The PDK used here is ASAP7 with modified .lib files: the timing, capacitance and power values were changed, while the .lef, .gds and wire RC files are unchanged. All results below are for the modified .lib, and differ from what the original PDK gives.

**src/rtl/shift_pkg.sv**
```systemverilog
// Shared encodings for the iterative shift unit.
// Mode codes, FSM states and the effective-count helper.
package shift_pkg;

  localparam logic [2:0] FUN_LSR = 3'b000;
  localparam logic [2:0] FUN_LSL = 3'b001;
  localparam logic [2:0] FUN_ASR = 3'b010;
  localparam logic [2:0] FUN_ROR = 3'b011;
  localparam logic [2:0] FUN_ROL = 3'b100;

  typedef enum logic {
    ST_IDLE  = 1'b0,
    ST_SHIFT = 1'b1
  } state_t;

  function automatic logic is_reserved(
    input logic [2:0] mode
  );
    is_reserved = (mode > FUN_ROL);
  endfunction

  // Shifts saturate at the width; rotates wrap.
  function automatic int unsigned eff_amt(
    input logic [2:0]  mode,
    input int unsigned shamt,
    input int unsigned width
  );
    eff_amt = 0;
    unique case (mode)
      FUN_LSR, FUN_LSL, FUN_ASR:
        eff_amt = (shamt > width) ? width : shamt;
      FUN_ROR, FUN_ROL:
        eff_amt = shamt % width;
      default:
        eff_amt = 0;
    endcase
  endfunction

endpackage

```
**src/rtl/iter_shift_step.sv**
```systemverilog
// One-position shift/rotate step.
// Reserved modes produce zero with no carry.
module iter_shift_step
  import shift_pkg::*;
#(
  parameter int WIDTH = 8
) (
  input  logic [2:0]       mode,
  input  logic [WIDTH-1:0] w,
  output logic [WIDTH-1:0] w_next,
  output logic             carry
);

  always_comb begin
    w_next = '0;
    carry  = 1'b0;
    unique case (mode)
      FUN_LSR: begin
        carry  = w[0];
        w_next = {1'b0, w[WIDTH-1:1]};
      end
      FUN_LSL: begin
        carry  = w[WIDTH-1];
        w_next = {w[WIDTH-2:0], 1'b0};
      end
      FUN_ASR: begin
        carry  = w[0];
        w_next = {w[WIDTH-1], w[WIDTH-1:1]};
      end
      FUN_ROR: begin
        carry  = w[0];
        w_next = {w[0], w[WIDTH-1:1]};
      end
      FUN_ROL: begin
        carry  = w[WIDTH-1];
        w_next = {w[WIDTH-2:0], w[WIDTH-1]};
      end
      default: begin
        carry  = 1'b0;
        w_next = '0;
      end
    endcase
  end

endmodule

```
**src/rtl/iter_shift_unit.sv**
```systemverilog
// Multi-position shift/rotate unit, one bit per clock.
// Start/busy/done handshake with synchronous abort.
module iter_shift_unit
  import shift_pkg::*;
#(
  parameter int WIDTH   = 8,
  parameter int SHAMT_W = 4
) (
  input  logic               CLK,
  input  logic               RST,
  input  logic               Shift_Enable,
  input  logic               Shift_Clear,
  input  logic [2:0]         ALU_FUN,
  input  logic [WIDTH-1:0]   A,
  input  logic [SHAMT_W-1:0] SHAMT,
  output logic               Busy,
  output logic [WIDTH-1:0]   Shift_OUT,
  output logic               Carry_OUT,
  output logic               Shift_Flag
);

  localparam int CLG  = $clog2(WIDTH + 1);
  localparam int CNT_W = (SHAMT_W > CLG) ? SHAMT_W : CLG;

  state_t           state;
  state_t           state_n;
  logic [WIDTH-1:0] work;
  logic [WIDTH-1:0] w_next;
  logic             carry;
  logic             c_next;
  logic [CNT_W-1:0] cnt;
  logic [2:0]       mode;
  logic             start;
  logic             finish;
  logic             step;

  iter_shift_step #(
    .WIDTH (WIDTH)
  ) u_step (
    .mode   (mode),
    .w      (work),
    .w_next (w_next),
    .carry  (c_next)
  );

  always_comb begin
    state_n = state;
    start   = 1'b0;
    finish  = 1'b0;
    step    = 1'b0;
    unique case (state)
      ST_IDLE: begin
        if (Shift_Enable && !Shift_Clear) begin
          start   = 1'b1;
          state_n = ST_SHIFT;
        end
      end
      ST_SHIFT: begin
        if (Shift_Clear) begin
          state_n = ST_IDLE;
        end else if (cnt == '0) begin
          finish  = 1'b1;
          state_n = ST_IDLE;
        end else begin
          step = 1'b1;
        end
      end
      default: state_n = ST_IDLE;
    endcase
  end

  always_ff @(posedge CLK or posedge RST) begin
    if (RST) begin
      state      <= ST_IDLE;
      work       <= '0;
      carry      <= 1'b0;
      cnt        <= '0;
      mode       <= FUN_LSR;
      Shift_OUT  <= '0;
      Carry_OUT  <= 1'b0;
      Shift_Flag <= 1'b0;
    end else begin
      state      <= state_n;
      Shift_Flag <= finish;
      if (start) begin
        // Reserved modes start from zero so they complete as a zero result.
        work  <= is_reserved(ALU_FUN) ? '0 : A;
        mode  <= ALU_FUN;
        carry <= 1'b0;
        cnt   <= CNT_W'(eff_amt(ALU_FUN, 32'(SHAMT), WIDTH));
      end else if (step) begin
        work  <= w_next;
        carry <= c_next;
        cnt   <= cnt - CNT_W'(1);
      end
      if (finish) begin
        Shift_OUT <= work;
        Carry_OUT <= carry;
      end
    end
  end

  assign Busy = (state == ST_SHIFT);

endmodule

```
**config.mk**
```make
export PLATFORM = asap7
export DESIGN_NAME = iter_shift_unit
export DESIGN_NICKNAME = d
export VERILOG_FILES = /design/src/rtl/shift_pkg.sv /design/src/rtl/iter_shift_step.sv /design/src/rtl/iter_shift_unit.sv
export SDC_FILE = /design/constraint.sdc
export NUM_CORES = 1
export LEC_CHECK = 0
export BUFFER_PORTS_ARGS = -buffer_cell BUFx2_ASAP7_75t_R
export CAP_MARGIN = 5
export CORE_UTILIZATION = 25
export CORNER = WC
export CTS_CLUSTER_SIZE = 20
export DETAILED_ROUTE_END_ITERATION = 10
export REMOVE_ABC_BUFFERS = 1
export SYNTH_ARGS = -nofsm -noshare
export SYNTH_HDL_FRONTEND = slang
export SYNTH_SLANG_ARGS = --single-unit
export WC_NLDM_LIB_FILES = /design/modified/asap7sc7p5t_AO_RVT_SS_nldm_211120.lib /design/modified/asap7sc7p5t_INVBUF_RVT_SS_nldm_220122.lib /design/modified/asap7sc7p5t_OA_RVT_SS_nldm_211120.lib /design/modified/asap7sc7p5t_SIMPLE_RVT_SS_nldm_211120.lib /design/modified/asap7sc7p5t_SEQ_RVT_SS_nldm_220123.lib
```
**constraint.sdc**
```tcl
# times in ps, capacitances in fF
create_clock -name CLK -period 820 [get_ports CLK]
set_input_delay 205 -clock CLK [delete_from_list [all_inputs] [get_ports CLK]]
set_output_delay 205 -clock CLK [all_outputs]
set_load 1 [all_outputs]
```
**asap7_excerpts/config.mk**
```make
# Excerpt of asap7/config.mk
# A value set with ?= is a default, which the design's own settings replace.
export DONT_USE_CELLS          = *x1p*_ASAP7* *xp*_ASAP7*
export DONT_USE_CELLS          += SDF* ICG*
export PLACE_DENSITY ?= 0.60
export MIN_ROUTING_LAYER       ?= M2
export MIN_CLK_ROUTING_LAYER   ?= M4
export MAX_ROUTING_LAYER       ?= M7
```
**asap7_excerpts/tech.lef**
```lef
# Excerpt of asap7/lef/asap7_tech_1x_201209.lef
LAYER M2
  TYPE ROUTING ;
  DIRECTION HORIZONTAL ;
  WIDTH 0.018 ;
  PITCH 0.045 0.036 ;
END M2
LAYER M3
  TYPE ROUTING ;
  DIRECTION VERTICAL ;
  PITCH 0.036 ;
  WIDTH 0.018 ;
END M3
LAYER M4
  TYPE ROUTING ;
  DIRECTION HORIZONTAL ;
  PITCH 0.048 ;
  WIDTH 0.024 ;
END M4
LAYER M5
  TYPE ROUTING ;
  DIRECTION VERTICAL ;
  PITCH 0.048 ;
  WIDTH 0.024 ;
END M5
LAYER M6
  TYPE ROUTING ;
  DIRECTION HORIZONTAL ;
  PITCH 0.064 ;
  WIDTH 0.032 ;
END M6
LAYER M7
  TYPE ROUTING ;
  DIRECTION VERTICAL ;
  PITCH 0.064 ;
  WIDTH 0.032 ;
  TYPE ROUTING ;
  DIRECTION VERTICAL ;
END M7
# Excerpt of asap7/lef/asap7sc7p5t_28_R_1x_220121a.lef
SITE asap7sc7p5t
  CLASS CORE ;
  SIZE 0.054 BY 0.270 ;
END asap7sc7p5t
```
**asap7_excerpts/setRC.tcl**
```tcl
# Excerpt of asap7/setRC.tcl
# Resistance in kohm and capacitance in fF, per um of wire. Final timing uses extracted values instead.
set_layer_rc -layer M2 -resistance 4.62311E-02 -capacitance 1.84542E-01
set_layer_rc -layer M3 -resistance 3.63251E-02 -capacitance 1.53955E-01
set_layer_rc -layer M4 -resistance 2.03083E-02 -capacitance 1.89434E-01
set_layer_rc -layer M5 -resistance 1.93005E-02 -capacitance 1.71593E-01
set_layer_rc -layer M6 -resistance 1.18619E-02 -capacitance 1.76146E-01
set_layer_rc -layer M7 -resistance 1.25311E-02 -capacitance 1.47030E-01
set_wire_rc -signal -resistance 3.23151E-02 -capacitance 1.73323E-01
set_wire_rc -clock -resistance 5.13971E-02 -capacitance 1.44549E-01
```
**asap7_excerpts/modified/cells.lib**
```liberty
/* Modified .lib (not the original ASAP7 values) */
/* Excerpt of the modified library that the flow read. It holds, for a selection of cell families,
   the type with the most instances after synthesis of run 1. It also covers part of the worst setup
   path after layout of run 1. Some of that path's arcs have their delay table, with only the index
   points near the path's slews and loads. Of an arc's conditions, only those that set its delay on
   the path are kept. The other tables are samples, cut to their first index points. Units and
   nominal conditions, the same in each file, are given once. Other cells, attributes and tables are
   omitted. */
/* /design/modified/asap7sc7p5t_AO_RVT_SS_nldm_211120.lib (modified) */
library (asap7sc7p5t_AO_RVT_SS_nldm_211120) {
  delay_model : table_lookup;
  capacitive_load_unit (1,ff);
  leakage_power_unit : "1pW";
  time_unit : "1ps";
  voltage_unit : "1V";
  nom_voltage : 0.63;
  lu_table_template (delay_template_7x7_x1) {
    variable_1 : input_net_transition;
    variable_2 : total_output_net_capacitance;
  }
  cell (AO32x1_ASAP7_75t_R) {
    area : 0.11664;
    leakage_power () {
      value : 2051.4;
    }
    pin (Y) {
      direction : output;
      function : "(A1 * A2 * A3) + (B1 * B2)";
      max_capacitance : 46.08;
      timing () {
        related_pin : "A1";
        timing_sense : positive_unate;
        timing_type : combinational;
        cell_rise (delay_template_7x7_x1) {
          index_1 ("5, 10, 20");
          index_2 ("0.72, 1.44");
          values ( \
            "63.8759, 75.4851", \
            "66.563, 78.2021", \
            "72.6047, 84.2203" \
          );
        }
      }
    }
    pin (A1) {
      direction : input;
      capacitance : 0.359573;
    }
    pin (A2) {
      direction : input;
      capacitance : 0.294798;
    }
    pin (A3) {
      direction : input;
      capacitance : 0.331989;
    }
    pin (B1) {
      direction : input;
      capacitance : 0.319852;
    }
    pin (B2) {
      direction : input;
      capacitance : 0.287282;
    }
  }
}
/* /design/modified/asap7sc7p5t_INVBUF_RVT_SS_nldm_220122.lib (modified) */
library (asap7sc7p5t_INVBUF_RVT_SS_nldm_211120) {
  lu_table_template (delay_template_7x7_x1) {
    variable_1 : input_net_transition;
    variable_2 : total_output_net_capacitance;
  }
  cell (BUFx2_ASAP7_75t_R) {
    area : 0.0729;
    leakage_power () {
      value : 4224.42;
    }
    pin (Y) {
      direction : output;
      function : "A";
      max_capacitance : 92.16;
      timing () {
        related_pin : "A";
        timing_sense : positive_unate;
        timing_type : combinational;
        cell_fall (delay_template_7x7_x1) {
          index_1 ("160, 320");
          index_2 ("2.88, 5.76");
          values ( \
            "135.074, 151.414", \
            "171.747, 189.571" \
          );
        }
      }
    }
    pin (A) {
      direction : input;
      capacitance : 0.531825;
    }
  }
  cell (INVx1_ASAP7_75t_R) {
    area : 0.04374;
    leakage_power () {
      value : 1322.39;
    }
    pin (Y) {
      direction : output;
      function : "!A";
      max_capacitance : 46.08;
    }
    pin (A) {
      direction : input;
      capacitance : 0.410924;
    }
  }
  cell (INVx2_ASAP7_75t_R) {
    area : 0.05832;
    pin (Y) {
      direction : output;
      function : "!A";
      max_capacitance : 92.16;
      timing () {
        related_pin : "A";
        timing_sense : negative_unate;
        timing_type : combinational;
        cell_fall (delay_template_7x7_x1) {
          index_1 ("20, 40, 80");
          index_2 ("1.44, 2.88, 5.76");
          values ( \
            "13.4291, 17.8037, 25.2399", \
            "18.1125, 24.2026, 33.4007", \
            "24.4506, 33.1048, 45.9049" \
          );
        }
      }
    }
    pin (A) {
      direction : input;
      capacitance : 0.787646;
    }
  }
}
/* /design/modified/asap7sc7p5t_OA_RVT_SS_nldm_211120.lib (modified) */
library (asap7sc7p5t_OA_RVT_SS_nldm_211120) {
  lu_table_template (delay_template_7x7_x1) {
    variable_1 : input_net_transition;
    variable_2 : total_output_net_capacitance;
  }
  power_lut_template (power_template_7x7_x1) {
    variable_1 : input_transition_time;
    variable_2 : total_output_net_capacitance;
  }
  cell (OA21x2_ASAP7_75t_R) {
    area : 0.10206;
    leakage_power () {
      value : 5290.84;
    }
    pin (Y) {
      direction : output;
      function : "(A1 * B) + (A2 * B)";
      max_capacitance : 92.16;
      timing () {
        related_pin : "B";
        timing_sense : positive_unate;
        timing_type : combinational;
        when : "(A1 * !A2)";
        cell_rise (delay_template_7x7_x1) {
          index_1 ("80, 160");
          index_2 ("1.44, 2.88");
          values ( \
            "77.5066, 87.0413", \
            "96.7368, 106.707" \
          );
        }
      }
      internal_power () {
        related_pin : "B";
        when : "(!A1 * A2)";
        rise_power (power_template_7x7_x1) {
          index_1 ("5, 10");
          index_2 ("1.44, 2.88");
          values ( \
            "0.100487, 0.104902", \
            "0.0990814, 0.10334" \
          );
        }
      }
    }
    pin (A1) {
      direction : input;
      capacitance : 0.528395;
    }
    pin (A2) {
      direction : input;
      capacitance : 0.559212;
    }
    pin (B) {
      direction : input;
      capacitance : 0.547556;
    }
  }
}
/* /design/modified/asap7sc7p5t_SIMPLE_RVT_SS_nldm_211120.lib (modified) */
library (asap7sc7p5t_SIMPLE_RVT_SS_nldm_211120) {
  lu_table_template (delay_template_7x7_x1) {
    variable_1 : input_net_transition;
    variable_2 : total_output_net_capacitance;
  }
  power_lut_template (power_template_7x7_x1) {
    variable_1 : input_transition_time;
    variable_2 : total_output_net_capacitance;
  }
  cell (AND3x1_ASAP7_75t_R) {
    area : 0.08748;
    leakage_power () {
      value : 2261.7;
    }
    pin (Y) {
      direction : output;
      function : "(A * B * C)";
      max_capacitance : 46.08;
      timing () {
        related_pin : "A";
        timing_sense : positive_unate;
        timing_type : combinational;
        cell_rise (delay_template_7x7_x1) {
          index_1 ("5, 10, 20");
          index_2 ("0.72, 1.44");
          values ( \
            "39.8065, 47.0479", \
            "41.3091, 48.5078", \
            "44.7533, 51.9732" \
          );
        }
      }
    }
    pin (A) {
      direction : input;
      capacitance : 0.537695;
    }
    pin (B) {
      direction : input;
      capacitance : 0.50091;
    }
    pin (C) {
      direction : input;
      capacitance : 0.500136;
    }
  }
  cell (NAND2x1_ASAP7_75t_R) {
    area : 0.08748;
    leakage_power () {
      value : 1407.46;
    }
    pin (Y) {
      direction : output;
      function : "(!A) + (!B)";
      max_capacitance : 46.08;
      timing () {
        related_pin : "B";
        timing_sense : negative_unate;
        timing_type : combinational;
        cell_rise (delay_template_7x7_x1) {
          index_1 ("40, 80, 160");
          index_2 ("0.72, 1.44");
          values ( \
            "37.1999, 47.3142", \
            "49.5447, 63.2926", \
            "66.4478, 85.4519" \
          );
        }
      }
      internal_power () {
        related_pin : "B";
        rise_power (power_template_7x7_x1) {
          index_1 ("5, 10");
          index_2 ("0.72, 1.44");
          values ( \
            "0.117674, 0.121355", \
            "0.112841, 0.11745" \
          );
        }
      }
    }
    pin (A) {
      direction : input;
      capacitance : 0.961895;
    }
    pin (B) {
      direction : input;
      capacitance : 0.961422;
    }
  }
  cell (NOR2x1_ASAP7_75t_R) {
    area : 0.08748;
    leakage_power () {
      value : 1609.51;
    }
    pin (Y) {
      direction : output;
      function : "(!A * !B)";
      max_capacitance : 46.08;
      timing () {
        related_pin : "A";
        timing_sense : negative_unate;
        timing_type : combinational;
        cell_rise (delay_template_7x7_x1) {
          index_1 ("5, 10, 20");
          index_2 ("0.72, 1.44");
          values ( \
            "16.8731, 22.4997", \
            "18.8479, 24.5163", \
            "22.2667, 27.9774" \
          );
        }
      }
    }
    pin (A) {
      direction : input;
      capacitance : 0.968411;
    }
    pin (B) {
      direction : input;
      capacitance : 0.984324;
    }
  }
  cell (OR3x1_ASAP7_75t_R) {
    area : 0.08748;
    leakage_power () {
      value : 1790.59;
    }
    pin (Y) {
      direction : output;
      function : "(A) + (B) + (C)";
      max_capacitance : 46.08;
      timing () {
        related_pin : "A";
        timing_sense : positive_unate;
        timing_type : combinational;
        cell_fall (delay_template_7x7_x1) {
          index_1 ("10, 20, 40");
          index_2 ("5.76, 11.52");
          values ( \
            "130.754, 183.434", \
            "134.842, 187.498", \
            "144.982, 197.677" \
          );
        }
      }
    }
    pin (A) {
      direction : input;
      capacitance : 0.499753;
    }
    pin (B) {
      direction : input;
      capacitance : 0.464922;
    }
    pin (C) {
      direction : input;
      capacitance : 0.465396;
    }
  }
  cell (TIEHIx1_ASAP7_75t_R) {
    area : 0.04374;
    leakage_power () {
      value : 1.62507;
    }
    pin (H) {
      direction : output;
      function : "1";
    }
  }
  cell (XNOR2x2_ASAP7_75t_R) {
    area : 0.16038;
    leakage_power () {
      value : 7347.11;
    }
    pin (Y) {
      direction : output;
      function : "(A * B) + (!A * !B)";
      max_capacitance : 92.16;
      timing () {
        related_pin : "A";
        timing_sense : positive_unate;
        timing_type : combinational;
        when : "B";
        cell_rise (delay_template_7x7_x1) {
          index_1 ("5, 10");
          index_2 ("1.44, 2.88, 5.76");
          values ( \
            "51.8837, 61.4589, 78.0031", \
            "54.0369, 63.6154, 80.1613" \
          );
        }
      }
    }
    pin (A) {
      direction : input;
      capacitance : 0.911213;
    }
    pin (B) {
      direction : input;
      capacitance : 0.867379;
    }
  }
}
/* /design/modified/asap7sc7p5t_SEQ_RVT_SS_nldm_220123.lib (modified) */
library (asap7sc7p5t_SEQ_RVT_SS_nldm_220123) {
  lu_table_template (delay_template_7x7) {
    variable_1 : input_net_transition;
    variable_2 : total_output_net_capacitance;
  }
  power_lut_template (passive_power_template_7x1) {
    variable_1 : input_transition_time;
  }
  cell (DFFASRHQNx1_ASAP7_75t_R) {
    area : 0.37908;
    leakage_power () {
      value : 6727.38;
    }
    pin (QN) {
      direction : output;
      function : "IQN";
      max_capacitance : 46.08;
      timing () {
        related_pin : "CLK";
        timing_sense : non_unate;
        timing_type : rising_edge;
        cell_rise (delay_template_7x7) {
          index_1 ("80, 160, 320");
          index_2 ("0.72, 1.44, 2.88");
          values ( \
            "123.516, 133.683, 150.532", \
            "142.794, 152.964, 169.796", \
            "169.665, 179.84, 196.672" \
          );
        }
      }
    }
    pin (CLK) {
      direction : input;
      capacitance : 0.47304;
      internal_power () {
        when : "(!D * !RESETN * !SETN * !QN)";
        rise_power (passive_power_template_7x1) {
          index_1 ("5, 10");
          values ( \
            "0.275948, 0.273905" \
          );
        }
      }
    }
    pin (D) {
      direction : input;
      capacitance : 0.575314;
    }
    pin (RESETN) {
      direction : input;
      capacitance : 0.767387;
    }
    pin (SETN) {
      direction : input;
      capacitance : 1.11879;
    }
    ff (IQN,IQNN) {
      clear : "!SETN";
      clocked_on : "CLK";
      next_state : "!D";
      preset : "!RESETN";
    }
  }
}
```
# results with the modified .lib
## The excerpt's cells in the synthesized netlist of run 1

Cells by type:

| library cell | count | area of all instances (µm²) |
|---|---|---|
| INVx1 | 30 | 1.312 |
| DFFASRHQNx1 | 27 | 10.235 |
| NAND2x1 | 20 | 1.750 |
| OA21x2 | 14 | 1.429 |
| OR3x1 | 9 | 0.787 |
| BUFx2 | 9 | 0.656 |
| AND3x1 | 8 | 0.700 |
| AO32x1 | 6 | 0.700 |
| XNOR2x2 | 1 | 0.160 |
| NOR2x1 | 1 | 0.087 |
| INVx2 | 1 | 0.058 |
| TIEHIx1 | 1 | 0.044 |
| other types (18) | 46 | 5.307 |
| all cells | 173 | 23.226 |

## Cell delays on the worst setup path of the routed design of run 1

Extracted parasitics: loads include the wires, and delays are computed at the effective capacitance, not at the whole load.

- Path type: register to register
- Clock arrival at the launching flip-flop: 158.8 ps

Arc by arc:

| library cell | arc | edges | input wire delay (ps) | slew at the input (ps) | fanout | load (fF) | arc delay (ps) | arrival at the output (ps) |
|---|---|---|---|---|---|---|---|---|
| DFFASRHQNx1 | CLK -> QN | rise -> rise | 0.0 | 144.4 | 3 | 2.25 | 158.6 | 317.4 |
| INVx2 | A -> Y | rise -> fall | 0.3 | 67.5 | 4 | 2.41 | 27.7 | 345.4 |
| OR3x1 | A -> Y | fall -> fall | 0.1 | 30.0 | 13 | 8.66 | 165.4 | 510.9 |
| BUFx2 | A -> Y | fall -> fall | 1.9 | 185.7 | 6 | 4.96 | 152.8 | 665.6 |
| NAND2x1 | B -> Y | fall -> rise | 0.4 | 73.6 | 1 | 0.62 | 45.8 | 711.8 |
| OA21x2 | B -> Y | rise -> rise | 0.0 | 80.1 | 1 | 0.66 | 72.4 | 784.2 |

- Data arrival time: 784.3 ps
- Required time: 949.2 ps
- Setup slack: 164.9 ps

# results with the modified .lib
==> metrics.md, run 1 <==
| Metric | Value |
|---|---|
| Status | completed |
| Final Setup Violations | 0 |
| Syn-to-layout area delta | 18.6% |
| Share of post-route cells with drive strength above 1 | 0.342 |
| Final ANT Viol Nets | 0 |
| Max clock buf depth | 2 |
| FP Rows | 35 |
| Fmax | between 1500 and 2000 MHz |
| Clock Power Share | 0.092 |
| Synth Flop Type | DFFASRHQNx1 |
| Asr flop ratio synth | 1.00 |
| Drc violations | 0 |
| Pleak | 421 nW |
| Pins over their slew limit | 0 |
| CP Capture Type | flop |
| CTS Root Cell | BUFx2 |
| Setup crit start | Busy$_DFF_PP0_ |
| Main area contributors after synthesis | DFFASRHQNx1, NAND2x1, OA211x2 |
| Multi-input gate area | roughly 10 sq um |
| Post-CTS resize count | 0 |
| Crit path kind | flop to flop |
| Layout fillers | around 440 |
| Synth top area share | 0.441 |
| Worst-path cell chain | INVx2, OR3x1, BUFx2, NAND2x1, OA21x2 |
| Count leader, synth | INVx1 |
| Sw power | ~0.045 mW |
| Initial Util | 0.256 |
| Max-cap violation count | 0 |
| Clk_skew | between 15 and 20 ps |
| Slew Limit Headroom | 0.230 |
| Seq pwr share | 0.536 |
| Mean area per synthesized cell | around 0.13 sq um |
| Design Power | 0.140 mW |
| Routability cong. | 0.532 |
| Post-synth top cells | INVx1, DFFASRHQNx1, NAND2x1, OA21x2, OA211x2 |
| CTS tree | built |
| RSZ-0062 raised after global routing | no |
| Starting DRT DRC Count | 24 |
| Drt total wl | approximately 430 um |
| # diodes | 0 |
| Vias per cell | 5.78 |
| Max incr delay on CP | between 150 and 200 ps |
| Port Buffers | 29 |
| Synth warnings | 1 |
| Die Y | approximately 12 um |
| Mapped cell area | around 23 sq um |
| Core ar. | between 90 and 100 sq um |
| M4 routed WL | 38 um |
| Worst Path Required | between 900 and 1000 ps |
| Worst slew pin tran | approximately 250 ps |
| CTS Buf Count | 3 |
| Total negative slack | 0 ps |
| Count of cell types in the netlist | 30 |
| WP data arrival | between 700 and 800 ps |
| I/O Pins | 30 |
| CTS clk-pin slew, worst paths | 145 ps |
| Critical path launch point type | flop |
| Worst R2R Start | Busy$_DFF_PP0_ |
| Slowest cell on crit path | OR3x1 |
| Post-CTS Setup Bufs | 0 |
| Total GRT Usage | 0.0400 |
| Sw Share | 0.319 |
| Crit path time final | approximately 660 ps |
| Final period util | 0.799 |
| Vias in the first global route | roughly 1.6k |
| Post-synth top area cell | DFFASRHQNx1 |
| Register area | slightly above 10 sq um |
| DR WL/cell | approximately 1.5 um |
| Worst VDD drop | approximately 1.1 mV |
| Pwr Density | a little over 5000 nW/um^2 |
| Initial DRT Pass Iterations | 2 |
| Vias | 1671 |
| Hold_buf cts | 0 |
| Gr ovfl total | 0 |
| M2 Wirelength | between 150 and 200 um |
| Pin count of the biggest net entering global routing | 28 |
| Sequential fraction of the synthesis area | 0.441 |
| Cells after synthesis | 173 |
| Reg2reg end | mode[2]$_DFFE_PP0P_ |
| Clock latency on the worst-skew pair | 159 ps |
| Hold Vio Cnt, Final | 0 |
| First-pass GRT wire length | between 700 and 800 um |
| Comb pwr share | 0.372 |
| FF+latch count, synth | 27 |
| Hold Path Class | input port to asynchronous set/reset pin |
| Die X | 11.6 um |
| Wire length on M3 | slightly above 200 um |
| Setup ws final | between 150 and 200 ps |
| Htree depth | 1 |
| Critical path peak fanout | 13 |
| Max layer used | M5 |
| Int Pwr | 0.0951 mW |
| CTS Sinks | 27 |
| Setup WS pre-CTS | about 75 ps |
| HPWL Detailed | ~330 um |
| FF-to-FF setup slack | between 150 and 200 ps |
| Worst hold slack | between 70 and 80 ps |
| R2R depth | 5 |
| Final net count | 239 |
| DIE AREA | around 140 sq um |
==> sequential cells by signal (all words and copies together) (netlist names) <==
signal / count
Shift_OUT: 8
work: 8
cnt: 4
mode: 3
Busy: 1
Carry_OUT: 1
Shift_Flag: 1
carry: 1
==> cell type report <==
cell class | instances | area share
flip-flops and latches | 27 | 0.372
multi-input cells | 97 | 0.362
repair buffers | 33 | 0.0884
well taps | 70 | 0.0741
inverters | 31 | 0.0503
tie cells | 27 | 0.0429
clock buffers | 3 | 0.00794
clock inverters | 1 | 0.00318
==> power by group through the flow <==
stage	registers [mW]	logic [mW]	clock network, mW
after CTS	0.0754	0.0526	0.0134
final	0.0752	0.0522	0.0129
after detailed placement	0.0759	0.0525	0
after global routing	0.0765	0.0558	0.0141
after global placement	0.0759	0.0521	0
after floorplan	0.0741	0.0422	0
==> how the worst max path moves through the flow <==
stage	to
2_1_floorplan	work[7]$_DFFE_PP0P_
3_3_place_gp	mode[2]$_DFFE_PP0P_
3_5_place_dp	mode[2]$_DFFE_PP0P_
4_1_cts	mode[2]$_DFFE_PP0P_
5_1_grt	mode[2]$_DFFE_PP0P_
6_report	mode[2]$_DFFE_PP0P_
==> through the flow <==
stage	utilization	cell area [sq um]	std cells
after floorplan	-	22.7	182
after global placement	0.300	27.2	285
after detailed placement	0.300	27.2	285
after CTS	0.303	27.5	289
after global routing	0.303	27.5	289
final	0.303	27.5	289
==> layer usage <==
layer / track usage / up-vias
M2: 0.0900 / 917
M6: 0 / 0
M3: 0.0792 / 92
M4: 0.0154 / 19
M1: - / 643
M5: 0.0107 / 0
M7: 0 / -
==> cells by family (layout without fill, tap and decap cells) <==
family / Yosys count / in the layout / share of synthesized area
compound gates: 49 / 49 / 0.238
buf+inv: 48 / 68 / 0.129
simple gates: 46 / 46 / 0.177
flops: 27 / 27 / 0.441
xor+xnor: 2 / 2 / 0.0138
other cells: 1 / 27 / 0.00188
==> placed cells by master, fill, tap and decap left out <==
master	count
DFFASRHQNx1	27
AO221x1	1
OAI22x1	1
AO22x1	3
AO21x1	6
OA21x2	14
AND3x1	8
OAI21x1	2
AOI211x1	1
AND4x2	1
INVx4	1
AOI21x1	1
NOR2x1	1
NAND2x1	20
OA211x2	13
OR5x1	1
BUFx2	34
AND2x2	5
INVx2	2
AO33x2	1
AND5x1	1
XNOR2x2	1
TIEHIx1	27
INVx1	29
XOR2x2	1
AO32x1	6
BUFx3	2
OR3x1	9
==> worst max-delay path, delay by kind of cell (launching register included) <==
family / cells / cell delay (ps)
compound gates: 1 / 72
simple gates: 2 / 211
buf+inv: 2 / 181
flops: 1 / 159
(Power assumes the default switching activity.)
==> inputs of run 2 (changes only) <==
==> constraint.sdc (replaced) <==
# times in ps, capacitances in fF
create_clock -name CLK -period 610 [get_ports CLK]
set_input_delay 152.5 -clock CLK [delete_from_list [all_inputs] [get_ports CLK]]
set_output_delay 152.5 -clock CLK [all_outputs]
set_load 1 [all_outputs]
# results with the modified .lib
==> run 2 against run 1 <==
Effect of this change:
- worst setup slack got worse by 160 ps
- worst hold slack worse by 47 ps
- combinational power is 44% higher
- core utilization rose by 1.3 points
- global-route usage up 0.052 points
- design area is 4.4% higher
- register-to-register slack lost 160 ps
- die area stayed put
- non-clock buffer count up 12
- flip-flop and latch count unchanged
- critical path type unchanged
- critical endpoint is now work[1]$_DFFE_PP0P_
- largest power group unchanged
==> metrics.md, run 2 (same netlist as run 1, synthesis figures left out) <==
| Metric | Value |
|---|---|
| Status | completed |
| Int Pwr | 0.130 mW (+37%) |
| Slew Limit Headroom | 0.364 (+0.134) |
| Pin count of the biggest net entering global routing | 28 (unchanged) |
| CP Capture Type | flop |
| Worst slew pin tran | 204 ps (-42.8 ps) |
| Worst hold slack | 28.8 ps (-46.7 ps) |
| Worst R2R Start | mode[0]$_DFFE_PP0P_ |
| Core ar. | 90.8 sq um (unchanged) |
| HPWL Detailed | 331 um (+1.5%) |
| WP data arrival | 782 ps (-2 ps) |
| Hold_buf cts | 0 (unchanged) |
| Slowest cell on crit path | DFFASRHQNx1 |
| Worst Path Required | 790 ps (-159 ps) |
| CTS Buf Count | 3 (unchanged) |
| Starting DRT DRC Count | 46 (+92%) |
| Hold Path Class | input port to asynchronous set/reset pin |
| Critical path peak fanout | 6 (-7) |
| Drc violations | 0 (unchanged) |
| DIE AREA | 135 sq um (unchanged) |
| Max-cap violation count | 0 (unchanged) |
| Reg2reg end | work[1]$_DFFE_PP0P_ |
| Pins over their slew limit | 0 (unchanged) |
| Clk_skew | 17.4 ps (+0.895 ps) |
| Clock latency on the worst-skew pair | 157 ps (-3 ps) |
| Final ANT Viol Nets | 0 (unchanged) |
| Critical path launch point type | flop |
| Hold Vio Cnt, Final | 0 (unchanged) |
| Commonest non-fill, non-tap cell in the layout | BUFx2 |
| First-pass GRT wire length | 729 um (+3.1%) |
| Crit path kind | flop to flop |
| Seq pwr share | 0.521 (-0.015) |
| Worst VDD drop | 1.29 mV (+16%) |
| Vias per cell | 5.76 (-0.37%) |
| Gr ovfl total | 0 (unchanged) |
| # diodes | 0 (unchanged) |
| Pwr Density | 6670 nW/um^2 (+31%) |
| Pleak | 474 nW (+13%) |
| DR WL/cell | 1.47 um (-2.4%) |
| CTS clk-pin slew, worst paths | 140 ps (-5 ps) |
| Port Buffers | 29 (unchanged) |
| Initial Util | 0.256 (unchanged) |
| RSZ-0062 raised after global routing | yes |
| Syn-to-layout area delta | 23.8% |
| Routability cong. | 0.529 (-0.66%) |
| Finished Core Util | 0.317 (+0.0133) |
| CTS Sinks | 27 (unchanged) |
| Final Setup Violations | 0 (unchanged) |
| Drt total wl | 441 um (+1.6%) |
| Total GRT Usage | 0.0405 (+0.000524) |
| Initial DRT Pass Iterations | 2 (unchanged) |
| Max incr delay on CP | 192 ps (+27 ps) |
| CTS tree | built |
| Clock Power Share | 0.087 (-0.005) |
| Commonest non-fill, non-tap cells in the layout | BUFx2, INVx1, DFFASRHQNx1, TIEHIx1, NAND2x1 |
| Vias | 1734 (+3.8%) |
| Share of post-route cells with drive strength above 1 | 0.385 (+0.0428) |
| Fmax | 1660 MHz (+8.8%) |
| Crit path time final | 602 ps (-52.8 ps) |
| Htree depth | 1 (unchanged) |
| Worst-path cell chain | BUFx3, AND2x2, OA211x2, OR3x1, AO32x1 |
| Final period util | 0.987 (+0.188) |
| Final net count | 251 (+5.0%) |
| Sw power | 0.0608 mW (+36%) |
| R2R depth | 5 (unchanged) |
| CTS Root Cell | BUFx2 |
| I/O Pins | 30 (unchanged) |
| Max clock buf depth | 2 (unchanged) |
| Die X | 11.6 um (unchanged) |
| Vias in the first global route | 1591 (+2.0%) |
| Sw Share | 0.317 (-0.00183) |
| Comb pwr share | 0.392 (+0.020) |
| Biggest regs | Shift_OUT x8, work x8, cnt x4 |
| Die Y | 11.6 um (unchanged) |
| FP Rows | 35 (unchanged) |
| FF-to-FF setup slack | 8 ps (-157 ps) |
run 2: layout make-up:
| cell class | count | area, sq um |
|---|---|---|
| Fill cell | 460 | 62.1 |
| Sequential cell | 27 | 10.2 |
| Timing Repair Buffer | 45 | 3.53 |
| Tap cell | 70 | 2.04 |
| Tie cell | 27 | 1.18 |
| Clock buffer | 4 | 0.292 |
| Inverter | 31 | 1.40 |
| Multi-Input combinational cell | 97 | 10.1 |
run 2: worst max path at each step:
stage,from,end,slack (ps),cells after the start
final,mode[0]$_DFFE_PP0P_,work[1]$_DFFE_PP0P_,8,5
after CTS,Busy$_DFF_PP0_,work[2]$_DFFE_PP0P_,0.7,6
after floorplan,cnt[0]$_DFFE_PP0P_,work[0]$_DFFE_PP0P_,-63,4
after detailed placement,Shift_Clear,work[2]$_DFFE_PP0P_,-41,6
after global placement,Shift_Clear,work[4]$_DFFE_PP0P_,-31,6
after global routing,cnt[1]$_DFFE_PP0P_,work[6]$_DFFE_PP0P_,-5,6
run 2: worst max-delay path: cells and delay by family (launching register included):
family	cells	cell delay (ps)
buffers and inverters	1	108
flip-flops	1	192
AND/OR/NAND/NOR	2	149
AO/OA/AOI/OAI	2	178
run 2: metrics by stage:
stage | power, mW | instances | cell area (sq um) | setup slack (ps) | setup TNS (ps)
floorplan | 0.156 | 182 | 22.7 | -62.9 | -371
global placement | 0.174 | 293 | 28.0 | -31.0 | -242
finish | 0.192 | 301 | 28.8 | 7.72 | 0
CTS | 0.192 | 299 | 28.4 | 0.670 | 0
detailed placement | 0.175 | 293 | 28.0 | -40.9 | -332
global route | 0.200 | 301 | 28.8 | -4.78 | -8.83
run 2: power by group through the flow:
stage	clock [mW]	sequential, mW	combinational [mW]
after floorplan	0	0.0996	0.0566
after global placement	0	0.101	0.0734
after detailed placement	0	0.101	0.0738
after CTS	0.0172	0.0999	0.0749
after global routing	0.0185	0.102	0.0801
final	0.0166	0.0999	0.0752
run 2: what timing repair did:
| action | CTS | global route |
|---|---|---|
| setup buffers | 2 | 2 |
| endpoints found under the setup margin | 3 | 7 |
| pin swaps | 0 | 3 |
| gates resized for setup | 0 | 7 |
run 2: layer usage:
layer,global-route usage,wire [um],vias up
M5,0.0116,18,0
M1,-,-,667
M4,0.0133,35,18
M3,0.0751,201,87
M2,0.0987,185,962
M7,0,0,-
M6,0,0,0
==> inputs of run 3 (changes only) <==
--- a/config.mk
+++ b/config.mk
@@ -7,10 +7,13 @@
 export LEC_CHECK = 0
 export BUFFER_PORTS_ARGS = -buffer_cell BUFx2_ASAP7_75t_R
 export CAP_MARGIN = 5
+export CELL_PAD_IN_SITES_DETAIL_PLACEMENT = 1
+export CELL_PAD_IN_SITES_GLOBAL_PLACEMENT = 1
 export CORE_UTILIZATION = 25
 export CORNER = WC
 export CTS_CLUSTER_SIZE = 20
 export DETAILED_ROUTE_END_ITERATION = 10
+export PLACE_DENSITY_LB_ADDON = 0.1
 export REMOVE_ABC_BUFFERS = 1
 export SYNTH_ARGS = -nofsm -noshare
 export SYNTH_HDL_FRONTEND = slang
# results with the modified .lib
==> run 3 against run 2 <==
Effect of this change:
- worst hold slack lost 2.8 ps
- combinational power is 1% higher
- clock power is 4% higher
- routed wire length grew 12%
- flip-flop and latch count did not move
- die area unchanged
- via count decreased by 3.3%
- clock skew down 2.1 ps
- critical path depth is the same
- first-iteration DRC count is 59% lower
- worst setup slack got worse by 2.3 ps
- global-route usage grew 0.59 points
==> metrics.md, run 3 (same netlist as run 1, synthesis figures left out) <==
| Metric | Value |
|---|---|
| Clock Power Share | 0.089 (+0.002) |
| M2 Wirelength | 222 um (+20%) |
| CP Capture Type | flop |
| Gr ovfl total | 0 (unchanged) |
| Vias in the first global route | 1708 (+7.4%) |
| Fmax | 1650 MHz (-0.37%) |
| Share of post-route cells with drive strength above 1 | 0.379 (-0.00597) |
| Worst hold slack | 25.9 ps (-2.84 ps) |
| Worst VDD drop | 1.30 mV (+0.82%) |
| Syn-to-layout area delta | 23.7% (about the same) |
| Final Setup Violations | 0 (unchanged) |
| Initial Util | 0.256 (unchanged) |
| Slew Limit Headroom | 0.342 (-0.0221) |
| Crit path time final | 605 ps (+2.26 ps) |
| M4 routed WL | 19 um (-46%) |
| Dpl cell area | 28.2 sq um (+0.94%) |
| Design area | 28.7 sq um (about the same) |
| DR WL/cell | 1.64 um (+12%) |
| Max-cap violation count | 0 (unchanged) |
| # diodes | 0 (unchanged) |
| Pwr Density | 6720 nW/um^2 (+0.71%) |
| First-pass GRT wire length | 801 um (+9.9%) |
| FF-to-FF setup slack | 5 ps (-2 ps) |
| Starting DRT DRC Count | 19 (-59%) |
| Core ar. | 90.8 sq um (unchanged) |
| Max clock buf depth | 2 (unchanged) |
| Hold Path Class | input port to asynchronous set/reset pin |
| Crit path kind | flop to flop |
| Drc violations | 0 (unchanged) |
| FP Rows | 35 (unchanged) |
| Port Buffers | 29 (unchanged) |
| RSZ-0062 raised after global routing | yes |
| Final ANT Viol Nets | 0 (unchanged) |
| Pins over their slew limit | 0 (unchanged) |
| Htree depth | 1 (unchanged) |
| Biggest regs | Shift_OUT x8, work x8, cnt x4 |
| Final period util | 0.991 (+0.00371) |
| CTS Sinks | 27 (unchanged) |
| CTS tree | built |
| Initial DRT Pass Iterations | 2 (unchanged) |
| CTS Root Cell | BUFx2 |
| Hold Vio Cnt, Final | 0 (unchanged) |
| Seq pwr share | 0.516 (-0.005) |
| Die X | 11.6 um (unchanged) |
| Sw Share | 0.319 (+0.00208) |
| WP data arrival | 775 ps (-7 ps) |
| CTS Buf Count | 3 (unchanged) |
| I/O Pins | 30 (unchanged) |
| Wire length on M3 | 233 um (+16%) |
| HPWL Detailed | 369 um (+11%) |
| Vias | 1676 (-3.3%) |
| Commonest non-fill, non-tap cells in the layout | BUFx2, INVx1, DFFASRHQNx1, TIEHIx1, NAND2x1 |
| Pin count of the biggest net entering global routing | 28 (unchanged) |
| Sw power | 0.0616 mW (+1.3%) |
| Setup WS pre-CTS | -77.0 ps (-36.1 ps) |
| Comb pwr share | 0.395 (+0.003) |
| Worst Path Required | 780 ps (-10 ps) |
| Drt total wl | 494 um (+12%) |
| Critical path peak fanout | 4 (-2) |
| Routability cong. | 0.520 (-1.6%) |
| Setup ws final | 5.46 ps (-2.26 ps) |
| Pleak | 475 nW (about the same) |
| DIE AREA | 135 sq um (unchanged) |
| Final net count | 252 (+0.40%) |
| Status | completed |
| Worst slew pin tran | 211 ps (+7.07 ps) |
| Vias per cell | 5.55 (-3.7%) |
| Clk_skew | 15.3 ps (-2.11 ps) |
| Total GRT Usage | 0.0464 (+0.00587) |
| Die Y | 11.6 um (unchanged) |
| Clock latency on the worst-skew pair | 159 ps (+2 ps) |
| Commonest non-fill, non-tap cell in the layout | BUFx2 |
| CTS clk-pin slew, worst paths | 145 ps (+5 ps) |
| Hold_buf cts | 0 (unchanged) |
| Int Pwr | 0.131 mW (+0.35%) |
| Critical path launch point type | flop |
run 3: cell types whose count changed in the layout (fill, tap and decap cells not counted), sizes merged:
cell  delta
OR3      +1
run 3: critical path, cell delays in order, from the launching register on:
cell and delay (ps):
DFFASRHQNx1 169, BUFx3 87, XOR2x2 74, AO33x2 123, OA211x2 90, AO21x1 73
run 3: through the flow:
step | total power, mW | utilization | setup TNS, ps | cells
CTS | 0.195 | 0.314 | 0 | 300
finish | 0.193 | 0.316 | 0 | 302
global placement | 0.177 | 0.311 | -939 | 296
global route | 0.203 | 0.316 | -12.3 | 302
floorplan | 0.156 | - | -371 | 182
detailed placement | 0.177 | 0.311 | -1014 | 296
run 3: repair_timing:
item                                    in CTS  in global routing
gates cloned                                 0                  1
endpoints found under the setup margin      12                  8
pin swaps                                    0                  1
endpoints found under the hold margin        0                  0
resized for setup                            2                  0
setup buffers                                1                  1
run 3: path summary, 6_finish.rpt:
path,endpoint,start,cells after the start
max in group asynchronous,Shift_OUT[0]$_DFFE_PP0P_,RST,2
max reg2reg,work[6]$_DFFE_PP0P_,mode[0]$_DFFE_PP0P_,5
min reg2reg,Shift_OUT[6]$_DFFE_PP0P_,Shift_OUT[6]$_DFFE_PP0P_,2
max,work[6]$_DFFE_PP0P_,mode[0]$_DFFE_PP0P_,5
min in group CLK,work[4]$_DFFE_PP0P_,A[4],2
min,Shift_OUT[1]$_DFFE_PP0P_,RST,2
run 3: power groups by stage:
| stage | Clock, mW | Combinational [mW] | Sequential, mW |
|---|---|---|---|
| after floorplan | 0 | 0.0566 | 0.0996 |
| after global placement | 0 | 0.0765 | 0.101 |
| after detailed placement | 0 | 0.0762 | 0.101 |
| after CTS | 0.0180 | 0.0766 | 0.100 |
| after global routing | 0.0191 | 0.0822 | 0.102 |
| final | 0.0173 | 0.0762 | 0.0995 |
run 3: cell type report:
type                            instances  area [sq um]
Tap cell                               70          2.04
Multi-Input combinational cell         98          10.1
Tie cell                               27          1.18
Fill cell                             541          62.1
Sequential cell                        27          10.2
Clock buffer                            4         0.292
Timing Repair Buffer                   45          3.54
Inverter                               31          1.39
run 3: layer usage:
layer / global-route usage / up-vias / share of wire
M6: 0 / 0 / 0
M4: 0.0121 / 20 / 0.038
M7: 0 / - / 0
M5: 0.0162 / 0 / 0.036
M1: - / 671 / -
M3: 0.0928 / 39 / 0.47
M2: 0.105 / 946 / 0.45
